## config.mk

```make
export PLATFORM = asap7
export DESIGN_NAME = vga_sync_gen_flat
export DESIGN_NICKNAME = d
export VERILOG_FILES = /design/src/rtl/vga_timing_pkg.sv /design/src/rtl/vga_sync_gen_if.sv /design/src/rtl/pixel_tick_div.sv /design/src/rtl/vga_sync_gen.sv /design/src/flat_wrapper.sv
export SDC_FILE = /design/constraint.sdc
export NUM_CORES = 1
export LEC_CHECK = 0
export BUFFER_PORTS_ARGS = -buffer_cell BUFx3_ASAP7_75t_R
export CAP_MARGIN = 10
export CELL_PAD_IN_SITES_DETAIL_PLACEMENT = 1
export CELL_PAD_IN_SITES_GLOBAL_PLACEMENT = 1
export CORE_ASPECT_RATIO = 1.25
export CORE_MARGIN = 1
export CORE_UTILIZATION = 43
export CORNER = TC
export CTS_CLUSTER_SIZE = 20
export DETAILED_ROUTE_END_ITERATION = 16
export PLACE_DENSITY_LB_ADDON = 0.25
export SLEW_MARGIN = 15
export SYNTH_ARGS = -nofsm -noshare
export SYNTH_HDL_FRONTEND = slang
export SYNTH_SLANG_ARGS = --single-unit
```

## constraint.sdc

```tcl
# times in ps, capacitances in fF
create_clock -name clk -period 300 [get_ports clk]
set_input_delay 60 -clock clk [delete_from_list [all_inputs] [get_ports clk]]
set_output_delay 60 -clock clk [all_outputs]
set_load 0.5 [all_outputs]
```

## src/rtl/vga_timing_pkg.sv

```systemverilog
// Default 640x480@60 raster timing constants
// and the coordinate type shared by the sync generator.
package vga_timing_pkg;

  typedef logic [9:0] coord_t;

  localparam int HD  = 640;
  localparam int HFP = 16;
  localparam int HSW = 96;
  localparam int HBP = 48;

  localparam int VD  = 480;
  localparam int VFP = 10;
  localparam int VSW = 2;
  localparam int VBP = 33;

  localparam int H_TOTAL = HD + HFP + HSW + HBP;
  localparam int V_TOTAL = VD + VFP + VSW + VBP;

  function automatic logic in_range(
    input coord_t v,
    input coord_t lo,
    input coord_t hi
  );
    return (v >= lo) && (v <= hi);
  endfunction

endpackage

```

## src/rtl/vga_sync_gen_if.sv

```systemverilog
// Raster timing bundle from the sync generator
// to the monitor pins and the pixel pipeline.
interface vga_sync_gen_if;
  import vga_timing_pkg::*;

  logic   hsync;
  logic   vsync;
  logic   video_on;
  logic   p_tick;
  coord_t pixel_x;
  coord_t pixel_y;

  modport master (
    output hsync,
    output vsync,
    output video_on,
    output p_tick,
    output pixel_x,
    output pixel_y
  );

  modport slave (
    input hsync,
    input vsync,
    input video_on,
    input p_tick,
    input pixel_x,
    input pixel_y
  );

endinterface

```

## src/rtl/pixel_tick_div.sv

```systemverilog
// Mod-DIV counter; p_tick marks the last clock
// of every DIV-clock pixel period.
module pixel_tick_div #(
  parameter int DIV = 2
) (
  input  logic clk,
  input  logic reset,
  output logic p_tick
);

  localparam int W = (DIV > 1) ? $clog2(DIV) : 1;
  localparam logic [W-1:0] LAST = W'(DIV - 1);

  logic [W-1:0] cnt;

  always_ff @(posedge clk) begin
    if (reset) begin
      cnt <= '0;
    end else if (cnt == LAST) begin
      cnt <= '0;
    end else begin
      cnt <= cnt + W'(1);
    end
  end

  assign p_tick = (cnt == LAST);

endmodule

```

## src/rtl/vga_sync_gen.sv

```systemverilog
// VGA raster timing: pixel-rate enable, h/v position
// counters, registered active-low syncs, visible flag.
module vga_sync_gen
  import vga_timing_pkg::*;
#(
  parameter int DIV = 2,
  parameter int HD  = vga_timing_pkg::HD,
  parameter int HFP = vga_timing_pkg::HFP,
  parameter int HSW = vga_timing_pkg::HSW,
  parameter int HBP = vga_timing_pkg::HBP,
  parameter int VD  = vga_timing_pkg::VD,
  parameter int VFP = vga_timing_pkg::VFP,
  parameter int VSW = vga_timing_pkg::VSW,
  parameter int VBP = vga_timing_pkg::VBP
) (
  input  logic           clk,
  input  logic           reset,
  vga_sync_gen_if.master vga
);

  localparam int H_TOTAL = HD + HFP + HSW + HBP;
  localparam int V_TOTAL = VD + VFP + VSW + VBP;

  localparam coord_t H_VIS   = coord_t'(HD);
  localparam coord_t H_LAST  = coord_t'(H_TOTAL - 1);
  localparam coord_t HS_FROM = coord_t'(HD + HFP);
  localparam coord_t HS_TO   = coord_t'(HD + HFP + HSW - 1);

  localparam coord_t V_VIS   = coord_t'(VD);
  localparam coord_t V_LAST  = coord_t'(V_TOTAL - 1);
  localparam coord_t VS_FROM = coord_t'(VD + VFP);
  localparam coord_t VS_TO   = coord_t'(VD + VFP + VSW - 1);

  logic   p_tick;
  coord_t h_cnt;
  coord_t v_cnt;
  coord_t h_next;
  coord_t v_next;
  logic   hsync_q;
  logic   vsync_q;
  logic   h_end;
  logic   v_end;

  pixel_tick_div #(
    .DIV (DIV)
  ) u_div (
    .clk    (clk),
    .reset  (reset),
    .p_tick (p_tick)
  );

  assign h_end = (h_cnt == H_LAST);
  assign v_end = (v_cnt == V_LAST);

  always_comb begin
    h_next = h_cnt;
    v_next = v_cnt;
    if (p_tick) begin
      if (h_end) begin
        h_next = '0;
        v_next = v_end ? '0 : v_cnt + coord_t'(1);
      end else begin
        h_next = h_cnt + coord_t'(1);
      end
    end
  end

  // Syncs decode the next count so they change on the
  // same edge as the counters and never lag pixel_x.
  always_ff @(posedge clk) begin
    if (reset) begin
      h_cnt   <= '0;
      v_cnt   <= '0;
      hsync_q <= 1'b1;
      vsync_q <= 1'b1;
    end else begin
      h_cnt   <= h_next;
      v_cnt   <= v_next;
      hsync_q <= ~in_range(h_next, HS_FROM, HS_TO);
      vsync_q <= ~in_range(v_next, VS_FROM, VS_TO);
    end
  end

  assign vga.p_tick   = p_tick;
  assign vga.pixel_x  = h_cnt;
  assign vga.pixel_y  = v_cnt;
  assign vga.hsync    = hsync_q;
  assign vga.vsync    = vsync_q;
  assign vga.video_on = (h_cnt < H_VIS) && (v_cnt < V_VIS);

endmodule

```

## src/flat_wrapper.sv

```systemverilog
// flat-port wrapper written by rule: the top's interface ports become plain ports
module vga_sync_gen_flat import vga_timing_pkg::*;
#(
  parameter int DIV = 2,
  parameter int HD  = vga_timing_pkg::HD,
  parameter int HFP = vga_timing_pkg::HFP,
  parameter int HSW = vga_timing_pkg::HSW,
  parameter int HBP = vga_timing_pkg::HBP,
  parameter int VD  = vga_timing_pkg::VD,
  parameter int VFP = vga_timing_pkg::VFP,
  parameter int VSW = vga_timing_pkg::VSW,
  parameter int VBP = vga_timing_pkg::VBP
)
  (clk, reset, vga_hsync, vga_vsync, vga_video_on, vga_p_tick, vga_pixel_x, vga_pixel_y);
  vga_sync_gen_if vga_i ();
  input  logic clk;
  input  logic reset;
  output wire logic [$bits(vga_i.hsync)-1:0] vga_hsync;
  output wire logic [$bits(vga_i.vsync)-1:0] vga_vsync;
  output wire logic [$bits(vga_i.video_on)-1:0] vga_video_on;
  output wire logic [$bits(vga_i.p_tick)-1:0] vga_p_tick;
  output wire logic [$bits(vga_i.pixel_x)-1:0] vga_pixel_x;
  output wire logic [$bits(vga_i.pixel_y)-1:0] vga_pixel_y;
  assign vga_hsync = vga_i.hsync;
  assign vga_vsync = vga_i.vsync;
  assign vga_video_on = vga_i.video_on;
  assign vga_p_tick = vga_i.p_tick;
  assign vga_pixel_x = vga_i.pixel_x;
  assign vga_pixel_y = vga_i.pixel_y;
  vga_sync_gen #(.DIV(DIV), .HD(HD), .HFP(HFP), .HSW(HSW), .HBP(HBP), .VD(VD), .VFP(VFP), .VSW(VSW), .VBP(VBP)) u_core (.clk(clk), .reset(reset), .vga(vga_i));
endmodule
```

# Word level (Yosys, flattened, before mapping)

Index checks and enable logic that the tools add are counted.

Add/sub/neg operators: 3
$mul: 0
Div/mod/pow operators: 0
$lt $le $gt $ge: 6
Equality and inequality tests: 2
Shift-type cells: 0
Multiplexer cells: 5
Bitwise gates (word level): 2
Reductions and logical operators: 4

Operator list:

| kind                                                                                 | number |
|---|---|
| 10-bit 2-to-1 mux                                                                    | 5 |
| 10-bit by 1-bit adder with 10-bit output, second input constant                      | 2 |
| 10-bit == test, second input constant                                                | 2 |
| 10-bit greater-or-equal comparator, second input constant                            | 1 |
| 10-bit by 9-bit greater-or-equal comparator with 1-bit output, second input constant | 1 |
| 10-bit <= comparator, second input constant                                          | 1 |
| 10-bit by 9-bit <= comparator with 1-bit output, second input constant               | 1 |
| 10-bit less-than comparator, second input constant                                   | 1 |
| 10-bit by 9-bit less-than comparator with 1-bit output, second input constant        | 1 |
| 1-bit logical AND                                                                    | 3 |
| 1-bit NOT                                                                            | 2 |
| 2-bit OR reduction                                                                   | 1 |
| 1-bit adder, second input constant                                                   | 1 |

Register bits after elaboration: 23
Latch bits: 0
RAM bits: 0
ROM bits: 0
Output and inout bits: 24
Memories kept: 0

# Longest topological paths before layout

Gate-level depths: netlist of the first run.

Depth in word-level cells: 7
Mapped depth: 6

# By module

A second synthesis of the first run with hierarchy kept.

Cells, all modules: 142
Area, all modules: 17.831 µm²

By module, submodules not included:

| module         | times used | cells each | area each (µm²) | sequential area each (µm²) |
|---|---|---|---|---|
| vga_sync_gen   | 1          | 139        | 17.306          | 6.415 |
| pixel_tick_div | 1          | 3          | 0.525           | 0.292 |

# Least setup slack after synthesis of the first run

Ideal clock, no wire load.

Kind: reg-to-reg
Start point: reg u_core.u_div.cnt, in the netlist u_core.u_div.p_tick
End point: reg u_core.hsync_q, in the netlist u_core.vga.hsync
Arrival time: 282.3 ps
Required time: 292.6 ps
Setup slack: 10.3 ps
Stages on the path, launching flop included: 6
Buffers on the path: 0
Period minus slack after synthesis: 289.7 ps
Cell sequence: DFFHQNx1 > OR5x1 > OR4x1 > OR4x1 > OA21x2 > OR5x1

Longest elaborated chain between the ends: 4

RTL lines:

| element                                                                    | line                 | source |
|---|---|---|
| start: declaration                                                         | pixel_tick_div.sv:14 | `logic [W-1:0] cnt;` |
| start signal: assignment                                                   | pixel_tick_div.sv:22 | `cnt <= cnt + W'(1);` |
| 10-bit 2-to-1 mux (*)                                                      | vga_sync_gen.sv:58   | `if (p_tick) begin` |
| 10-bit greater-or-equal comparator or 10-bit <= comparator (tied branches) | vga_timing_pkg.sv:25 | `return (v >= lo) && (v <= hi);` |
| 1-bit logical AND (*)                                                      | vga_timing_pkg.sv:25 |  |
| 1-bit NOT (*)                                                              | vga_sync_gen.sv:79   | `hsync_q <= ~in_range(h_next, HS_FROM, HS_TO);` |
| end signal: assignment                                                     | vga_sync_gen.sv:79   |  |
| end: declaration                                                           | vga_sync_gen.sv:39   | `logic hsync_q;` |

Every way passes the cells marked *; elsewhere a longest branch is shown, timed or not.
A chain may end at the register's enable or synchronous reset.

# Final worst setup path of the first run

Same ends and word-level chain as after synthesis.

==> impl_metrics.yaml, run 1 <==
sta:
  tns_ps: 0
  unrepaired_setup_endpoints_after_global_routing: "false"
  worstMarginPinSlew_ps: 102.9
  finalSetupViolations: 0
  fin_skew_ps: 4.433
  final_min_period_over_clock_period_pct: 93.39
  hold_violations: 0
  maxClockFrequency_ghz: 3.569
  slew-limit-headroom_pct: 67.86
  finalMaxSlewViolations: 0
  finalWorstPathRequiredPeriod_ps: 280.2
run:
  timing.max_cap.violations: 0
critical_path:
  critPathKind: "reg2reg"
  crit_fanout: 6
  critical_path.startpoint_type: "flip-flop"
  timing.reg2reg.worst_path_depth: 5
  timing.rr.end: "u_core.vga.hsync"
  reg2reg_slack_ps: 20
  timing.rr.start: "u_core.u_div.p_tick"
  worstSetupStartpoint: "u_core.u_div.p_tick"
  critPathRequiredTime_ps: 351
  arrival_ps: 331
  worst_setup_path_end_kind: "flip-flop"
logic_synthesis:
  synth_simple_gate_area_share_pct: 35.26
  synthAdderAreaFrac_pct: 0
  syn_nets: 143
  synth_compound_gate_area_share_pct: 14.65
  synth_comb_area_leader: "simple AND/OR/NAND/NOR gates"
  yosysSeqAreaShare_pct: 38.08
  synth_async_sr_flop_share_pct: 0
  mean_cell_area_of_the_mapped_netlist_um2: 0.1249
  synth_cells: 141
  ys_ff_latch: 23
  synthFlopType: "DFFHQNx1_ASAP7_75t_R"
  synthDistinctLibCells: 24
  netlist_area_um2: 17.61
  synthesis.yosys.warnings: 1
  post_synthesis_xor_xnor_area_fraction_pct: 3.642
clocking:
  worst_skew_pair.late_latency_ps: 49
  post_cts.resized_instances: 0
  cts_made_buffers: 3
  ctsLongestPathBuffers: 2
  h-tree-depth: 1
  clk_transition_reported_paths_ps: 42
  post_cts_setup_buffer_count: 0
  cts_tree: "built"
  post_cts_hold_buffer_count: 0
  root_buffer_selected_by_cts: "BUFx2_ASAP7_75t_R"
  num_clock_sinks: 23
floorplan:
  top_level_ports: 26
  die-height_um: 9.155
  floorplan.initialDensity_pct: 44.25
  die_area_um2: 70.71
  row_count: 26
  core_region_area_um2: 39.80
  die_w_um: 7.724
global_route:
  grt_remaining_overflow: 0
  grt_pass1_vias: 1402
  wire_length_of_the_first_global_routing_pass_um: 628
  grt_max_degree: 16
  grt_util_all_layers_pct: 6.685
cells_and_area:
  fin_util_pct: 56.52
  n_antenna_cell: 0
  area_growth_syn_to_layout_pct: 27.73
  post_route_cells_drive_above_1_share_pct: 38.20
  final_net_count: 181
detailed_routing:
  detail_route.iter0.violations: 18
  avgRoutedWirePerCell_um: 1.670
  finalWirelength_um: 384
  detail_route.first_pass.iterations: 2
  dr_total_vias: 1374
  drt_drc_violations_left: 0
  final_antenna_net_count: 0
  viasPerCell: 5.974
min_path:
  worst_hold_path.endpoint: "u_core.vga.pixel_y[3]"
  min-delay-path-class: "in2reg"
  hold_start: "reset"
  timing.hold.worst_path_depth: 2
status:
  outcome: "complete, no violations"
pwr:
  power_density_nw_per_um2: 6857
  total_leakage_power_nw: 23.13
  power.ir.vdd_worst_mv: 2.920
placement:
  place.port_buffers: 25
  gp_congestion: 0.5012
  dpl.hpwl_um: 311.1
==> metal layers <==
layer	up-vias	global-route usage, %	routed length, um
M1	562	-	-
M2	747	12.95	132
M3	51	15.00	213
M4	14	2.488	27
M5	0	1.546	9
M6	0	0	0
M7	-	0	0
==> final cells by class <==
| type | instances | area [um2] |
|---|---|---|
| fillers | 310 | 17.31 |
| multi-input cells | 87 | 9.433 |
| flip-flops and latches | 23 | 6.707 |
| repair buffers | 37 | 3.237 |
| well taps | 52 | 1.516 |
| inverters | 27 | 1.181 |
| clock buffers | 4 | 0.4228 |
==> sequential cells by signal (all words and copies together) (netlist names) <==
register             count
u_core.vga.pixel_x      10
u_core.vga.vsync         1
u_core.vga.pixel_y      10
u_core.u_div.p_tick      1
u_core.vga.hsync         1
==> Yosys cell counts (all sizes together) (2+ instances only) <==
master  instances  area, um2
AO21            4     0.3499
INV            27      1.181
OA31            2     0.4374
OR3            11     0.9623
AND5            3     0.3499
OR2             3     0.2624
AO31            3     0.6998
OR4             7     0.7144
BUF             4     0.2916
NAND2           4     0.3499
OA21            5     0.5103
XNOR2           3     0.4811
NOR2            4     0.3499
DFFHQN         23      6.707
AND2            8     0.6998
AND4            3     0.3062
AND3           15      1.312
OAI21           2     0.2333
OR5             5     0.5832
==> report_power, final <==
| part | internal, W | switching [W] |
|---|---|---|
| combinational | 0.00000483 | 0.00000423 |
| clock | 0.0000243 | 0.0000289 |
| sequential | 0.0000910 | 0.000000876 |
| total | 0.000120 | 0.0000341 |
==> cells in the final DEF (no fill, tap or decap) <==
cell type / netlist / final
AO31x2_ASAP7_75t_R: 3 / 3
BUFx3_ASAP7_75t_R: 0 / 37
XOR2x2_ASAP7_75t_R: 1 / 1
OR2x2_ASAP7_75t_R: 3 / 3
BUFx2_ASAP7_75t_R: 4 / 3
DFFHQNx1_ASAP7_75t_R: 23 / 23
OA211x2_ASAP7_75t_R: 1 / 1
XNOR2x2_ASAP7_75t_R: 3 / 3
AND5x1_ASAP7_75t_R: 3 / 3
OR4x1_ASAP7_75t_R: 7 / 7
NOR3x1_ASAP7_75t_R: 1 / 1
OA21x2_ASAP7_75t_R: 5 / 5
OR3x1_ASAP7_75t_R: 11 / 11
AO21x1_ASAP7_75t_R: 4 / 4
AND3x1_ASAP7_75t_R: 15 / 15
OAI21x1_ASAP7_75t_R: 2 / 2
AO211x2_ASAP7_75t_R: 1 / 1
BUFx10_ASAP7_75t_R: 0 / 1
OR5x1_ASAP7_75t_R: 5 / 5
NAND2x1_ASAP7_75t_R: 4 / 4
NOR2x1_ASAP7_75t_R: 4 / 4
OA31x2_ASAP7_75t_R: 2 / 2
NAND3x1_ASAP7_75t_R: 1 / 1
INVx1_ASAP7_75t_R: 27 / 27
AND2x2_ASAP7_75t_R: 8 / 8
AND4x1_ASAP7_75t_R: 3 / 3
==> logic make-up after synthesis <==
family / after synthesis
AOI/OAI and AO/OA: 18
xor gates and xnor gates: 4
buffers and inverters: 31
DFF: 23
and+or+nand+nor: 65
==> worst max-delay path, stage by stage, from the launching register on <==
cell and delay (ps):
DFFHQNx1_ASAP7_75t_R 75, OR5x1_ASAP7_75t_R 57, OR4x1_ASAP7_75t_R 47, OR4x1_ASAP7_75t_R 39, OA21x2_ASAP7_75t_R 18, OR5x1_ASAP7_75t_R 46
==> through the flow <==
step | total power, W | setup slack, ps | std cells | hold WS (ps) | instance area (um2)
floorplan | 0.0001016 | 10.35 | 141 | 57.23 | 17.61
global placement | 0.0001053 | 27.07 | 226 | 72.46 | 22.07
detailed placement | 0.0001052 | 24.80 | 226 | 74.69 | 22.07
CTS | 0.0001548 | 20.16 | 230 | 15.63 | 22.50
global route | 0.0001569 | 14.81 | 230 | 15.98 | 22.50
finish | 0.0001543 | 19.83 | 230 | 15.80 | 22.50
==> how the worst max path moves through the flow <==
| stage | end | cells past startpoint |
|---|---|---|
| 3_5_place_dp | u_core.vga.vsync | 5 |
| 5_1_grt | u_core.vga.vsync | 5 |
| 3_3_place_gp | u_core.vga.hsync | 5 |
| 6_report | u_core.vga.hsync | 5 |
| 2_1_floorplan | u_core.vga.hsync | 5 |
| 4_1_cts | u_core.vga.hsync | 5 |
Power figures use the tool's default switching activity.
==> run 2, diff against run 1 <==
==> constraint.sdc (replaced) <==
# times in ps, capacitances in fF
create_clock -name clk -period 300 [get_ports clk]
set_input_delay 15 -clock clk [delete_from_list [all_inputs] [get_ports clk]]
set_output_delay 15 -clock clk [all_outputs]
set_load 0.5 [all_outputs]
==> impl_metrics.yaml, run 2 (synthesized netlist as in run 1, its figures left out) <==
cells_and_area:
  finalInstanceArea_um2: 22.64
  layout.cells.most_common_list: "BUFx3_ASAP7_75t_R (37), INVx1_ASAP7_75t_R (27), DFFHQNx1_ASAP7_75t_R (23)"
  post_route_cells_drive_above_1_share_pct: 38.89
  n_antenna_cell: 0
  fin_util_pct: 56.89
  fillerInstances: 311
  area_growth_syn_to_layout_pct: 28.56
  final_net_count: 183
  final_common_cell: "BUFx3_ASAP7_75t_R"
run:
  timing.max_cap.violations: 0
floorplan:
  die_w_um: 7.724
  core_region_area_um2: 39.80
  top_level_ports: 26
  floorplan.initialDensity_pct: 44.25
  die_area_um2: 70.71
  die-height_um: 9.155
  row_count: 26
clocking:
  h-tree-depth: 1
  worst_skew_pair.late_latency_ps: 49
  num_clock_sinks: 23
  cts_tree: "built"
  ctsLongestPathBuffers: 2
  post_cts_setup_buffer_count: 0
  root_buffer_selected_by_cts: "BUFx2_ASAP7_75t_R"
  clk_transition_reported_paths_ps: 42
  cts_made_buffers: 3
critical_path:
  crit_fanout: 6
  worst_setup_path_end_kind: "flip-flop"
  arrival_ps: 331
  critical_path.startpoint_type: "flip-flop"
  critPathKind: "reg2reg"
  critPathRequiredTime_ps: 351
  critical_path.slowest_cell: "DFFHQNx1_ASAP7_75t_R"
  critPathBufInv: 0
  cp_cell_sequence: "OR5x1 -> OR4x1 -> OR4x1 -> OA21x2 -> OR5x1"
  timing.critical_path.slowest_cell_delay_ps: 75
  path_delay_family: "simple AND/OR/NAND/NOR gates"
global_route:
  grt_util_all_layers_pct: 6.715
  grt_remaining_overflow: 0
  wire_length_of_the_first_global_routing_pass_um: 630
  grt_pass1_vias: 1411
  grt_max_degree: 16
detailed_routing:
  detail_route_m4_wl_um: 28
  finalWirelength_um: 386
  wl_m2_um: 133
  avgRoutedWirePerCell_um: 1.664
  viasPerCell: 5.961
  m3RoutedLength_um: 215
  final_antenna_net_count: 0
  dr_total_vias: 1383
  drt_drc_violations_left: 0
  detail_route.first_pass.iterations: 2
  detail_route.iter0.violations: 18
sta:
  finalSetupViolations: 0
  slew-limit-headroom_pct: 67.86
  finalMaxSlewViolations: 0
  worstMarginPinSlew_ps: 102.9
  unrepaired_setup_endpoints_after_global_routing: "false"
  final_min_period_over_clock_period_pct: 93.33
  maxClockFrequency_ghz: 3.572
  hold_violations: 0
  finalWorstPathRequiredPeriod_ps: 280.0
  fin_skew_ps: 4.429
  tns_ps: 0
  hold-worst-slack_ps: 0.9788
placement:
  place.port_buffers: 25
  gp_congestion: 0.5012
  placement.cell_area_um2: 22.07
  dpl.hpwl_um: 311.1
status:
  outcome: "complete, no violations"
pwr:
  total_leakage_power_nw: 23.26
  design_power_total_w: 0.0001547
  power_density_nw_per_um2: 6833
  power.ir.vdd_worst_mv: 2.920
min_path:
  min-delay-path-class: "in2reg"
[run 2: cell count changes in the layout (fill, tap and decap cells not counted), sizes merged]
cell	delta
BUF	+2
[run 2: where the power goes]
part | internal (W) | switching (W) | leakage [nW]
Sequential | 0.0000910 | 0.000000876 | 5.03
Clock | 0.0000243 | 0.0000289 | 0.512
Combinational | 0.00000515 | 0.00000435 | 17.7
[run 2: worst register-to-register path: cells and delay by family (launching register included)]
kind,cells,stage delay [ps]
compound gates,1,18
simple gates,4,189
flops,1,75
[run 2: area by class of cell]
type,count,area (um2),area share [%]
timing repair buffer,39,3.383,14.94
clock buffer,4,0.4228,1.867
tap,52,1.516,6.697
sequential,23,6.707,29.62
inverter,27,1.181,5.216
multi-input combinational,87,9.433,41.66
[run 2: what timing repair did]
| item | in CTS | in global routing |
|---|---|---|
| hold buffers | 2 | 0 |
| endpoints found under the hold margin | 3 | 0 |
| resized for setup | 0 | 0 |
[run 2: path summary, 6_finish.rpt]
path | start | endpoint | slack (ps) | depth (start not counted)
worst max register to register | u_core.u_div.p_tick | u_core.vga.hsync | 20 | 5
worst min-delay path | reset | u_core.vga.pixel_y[1] | 1 | 4
worst max-delay path | u_core.u_div.p_tick | u_core.vga.hsync | 20 | 5
worst min register to register | u_core.vga.pixel_x[3] | u_core.vga.pixel_x[3] | 73 | 2
[run 2: per-stage QoR]
step	worst slack [ps]	cells
2_1_floorplan	10.35	141
3_3_place_gp	27.07	226
3_5_place_dp	24.80	226
4_1_cts	20.16	232
5_1_grt	14.81	232
6_report	20.02	232
[run 2: metal layers]
layer  global-route usage [%]  vias to the layer above  part of all wire (%)
M1                          -                      566                     -
M5                      1.546                        0                   2.3
M4                      2.488                       14                   7.3
M3                      15.13                       53                    56
M7                          0                        -                     0
M2                      12.95                      750                    34
M6                          0                        0                     0
==> run 3, diff against run 2 <==
--- a/config.mk
+++ b/config.mk
@@ -15,7 +15,7 @@
 export CORNER = TC
 export CTS_CLUSTER_SIZE = 20
 export DETAILED_ROUTE_END_ITERATION = 16
-export PLACE_DENSITY_LB_ADDON = 0.25
+export PLACE_DENSITY = 0.91
 export SLEW_MARGIN = 15
 export SYNTH_ARGS = -nofsm -noshare
 export SYNTH_HDL_FRONTEND = slang
==> impl_metrics.yaml, run 3 (synthesized netlist as in run 1, its figures left out) <==
min_path:
  worst_hold_path.endpoint: "u_core.vga.pixel_y[1]"
  hold_start: "reset"
  timing.hold.worst_path_depth: 5
  min-delay-path-class: "in2reg"
clocking:
  h-tree-depth: 1
  worst_skew_pair.late_latency_ps: 50
  clk_transition_reported_paths_ps: 41
  post_cts_setup_buffer_count: 0
  cts_tree: "built"
  post_cts.resized_instances: 0
  ctsLongestPathBuffers: 2
  root_buffer_selected_by_cts: "BUFx2_ASAP7_75t_R"
  cts_made_buffers: 3
  post_cts_hold_buffer_count: 3
  num_clock_sinks: 23
detailed_routing:
  m3RoutedLength_um: 207
  detail_route_m4_wl_um: 28
  viasPerCell: 6.081
  detail_route.first_pass.iterations: 2
  dr_total_vias: 1423
  drt_drc_violations_left: 0
  final_antenna_net_count: 0
  wl_m2_um: 139
  detail_route.iter0.violations: 18
  finalWirelength_um: 385
  avgRoutedWirePerCell_um: 1.645
global_route:
  grt_util_all_layers_pct: 6.637
  grt_max_degree: 16
  grt_pass1_vias: 1404
  wire_length_of_the_first_global_routing_pass_um: 609
  grt_remaining_overflow: 0
sta:
  hold_violations: 0
  fin_skew_ps: 5.289
  finalWorstPathRequiredPeriod_ps: 279.4
  tns_ps: 0
  worstMarginPinSlew_ps: 100.9
  slew-limit-headroom_pct: 68.47
  maxClockFrequency_ghz: 3.579
  unrepaired_setup_endpoints_after_global_routing: "false"
  finalSetupViolations: 0
  finalMaxSlewViolations: 0
  final_min_period_over_clock_period_pct: 93.14
cells_and_area:
  area_growth_syn_to_layout_pct: 28.72
  final_common_cell: "BUFx3_ASAP7_75t_R"
  post_route_cells_drive_above_1_share_pct: 39.56
  final_net_count: 185
  n_antenna_cell: 0
  layout.cells.most_common_list: "BUFx3_ASAP7_75t_R (38), INVx1_ASAP7_75t_R (27), DFFHQNx1_ASAP7_75t_R (23)"
  finalInstanceArea_um2: 22.67
placement:
  placement.cell_area_um2: 22.16
  dpl.hpwl_um: 310.9
  gp_congestion: 0.5155
  place.port_buffers: 25
floorplan:
  row_count: 26
  die_area_um2: 70.71
  die-height_um: 9.155
  top_level_ports: 26
  die_w_um: 7.724
  floorplan.initialDensity_pct: 44.25
  core_region_area_um2: 39.80
pwr:
  total_leakage_power_nw: 23.21
  power.ir.vdd_worst_mv: 3.660
  power_density_nw_per_um2: 6326
critical_path:
  worst_setup_path_end_kind: "flip-flop"
  reg2reg_slack_ps: 21
  arrival_ps: 331
  critPathKind: "reg2reg"
  timing.rr.start: "u_core.vga.pixel_x[3]"
  critPathRequiredTime_ps: 351
  crit_fanout: 4
  critical_path.startpoint_type: "flip-flop"
  timing.reg2reg.worst_path_depth: 5
  timing.rr.end: "u_core.vga.hsync"
status:
  outcome: "complete, no violations"
run:
  timing.max_cap.violations: 0
-- run 3: cell count changes in the layout (fill, tap and decap cells not counted), sizes merged --
cell | previous run | this run
BUF | 43 | 45
-- run 3: worst max-delay path, cell delays in order, from the launching register on --
cell and delay (ps):
DFFHQNx1_ASAP7_75t_R 72, OR5x1_ASAP7_75t_R 56, OR4x1_ASAP7_75t_R 47, OR4x1_ASAP7_75t_R 41
OA21x2_ASAP7_75t_R 19, OR5x1_ASAP7_75t_R 47
-- run 3: routing by layer --
layer  vias to the layer above  GRT usage [%]  share of wire [%]
M4                          16          2.725                7.3
M5                           0          2.005                2.6
M2                         780          12.65                 36
M1                         570              -                  -
M6                           0              0                  0
M7                           -              0                  0
M3                          57          14.54                 54
-- run 3: how the worst max path moves through the flow --
| stage | start | to | slack (ps) | cells past startpoint |
|---|---|---|---|---|
| global route | u_core.vga.pixel_x[3] | u_core.vga.hsync | 16 | 5 |
| finish | u_core.vga.pixel_x[3] | u_core.vga.hsync | 21 | 5 |
| detailed placement | u_core.vga.pixel_x[3] | u_core.vga.hsync | 24 | 5 |
| floorplan | u_core.u_div.p_tick | u_core.vga.hsync | 10 | 5 |
| CTS | u_core.vga.pixel_x[3] | u_core.vga.hsync | 22 | 5 |
| global placement | u_core.vga.pixel_x[3] | u_core.vga.hsync | 30 | 5 |
-- run 3: final cells by class --
class                      instances  area, um2
multi-input combinational         87      9.433
inverter                          27      1.181
timing repair buffer              41      3.543
clock buffer                       4     0.2916
tap                               52      1.516
sequential                        23      6.707
fill                             307      17.13
-- run 3: where the power goes --
part           internal [W]  switching, W
sequential        0.0000910   0.000000702
combinational    0.00000564    0.00000475
clock             0.0000137     0.0000276
total              0.000110     0.0000331
-- run 3: metrics by stage --
| stage | worst slack [ps] | instances | util [%] | hold WS, ps | power, W |
|---|---|---|---|---|---|
| finish | 20.57 | 234 | 56.96 | 18.06 | 0.0001434 |
| global placement | 30.02 | 227 | 55.68 | 32.45 | 0.0001055 |
| detailed placement | 23.78 | 227 | 55.68 | 33.79 | 0.0001057 |
| CTS | 21.81 | 234 | 56.96 | 14.84 | 0.0001437 |
| global route | 15.90 | 234 | 56.96 | 19.63 | 0.0001462 |
| floorplan | 10.35 | 141 | - | 12.23 | 0.0001016 |
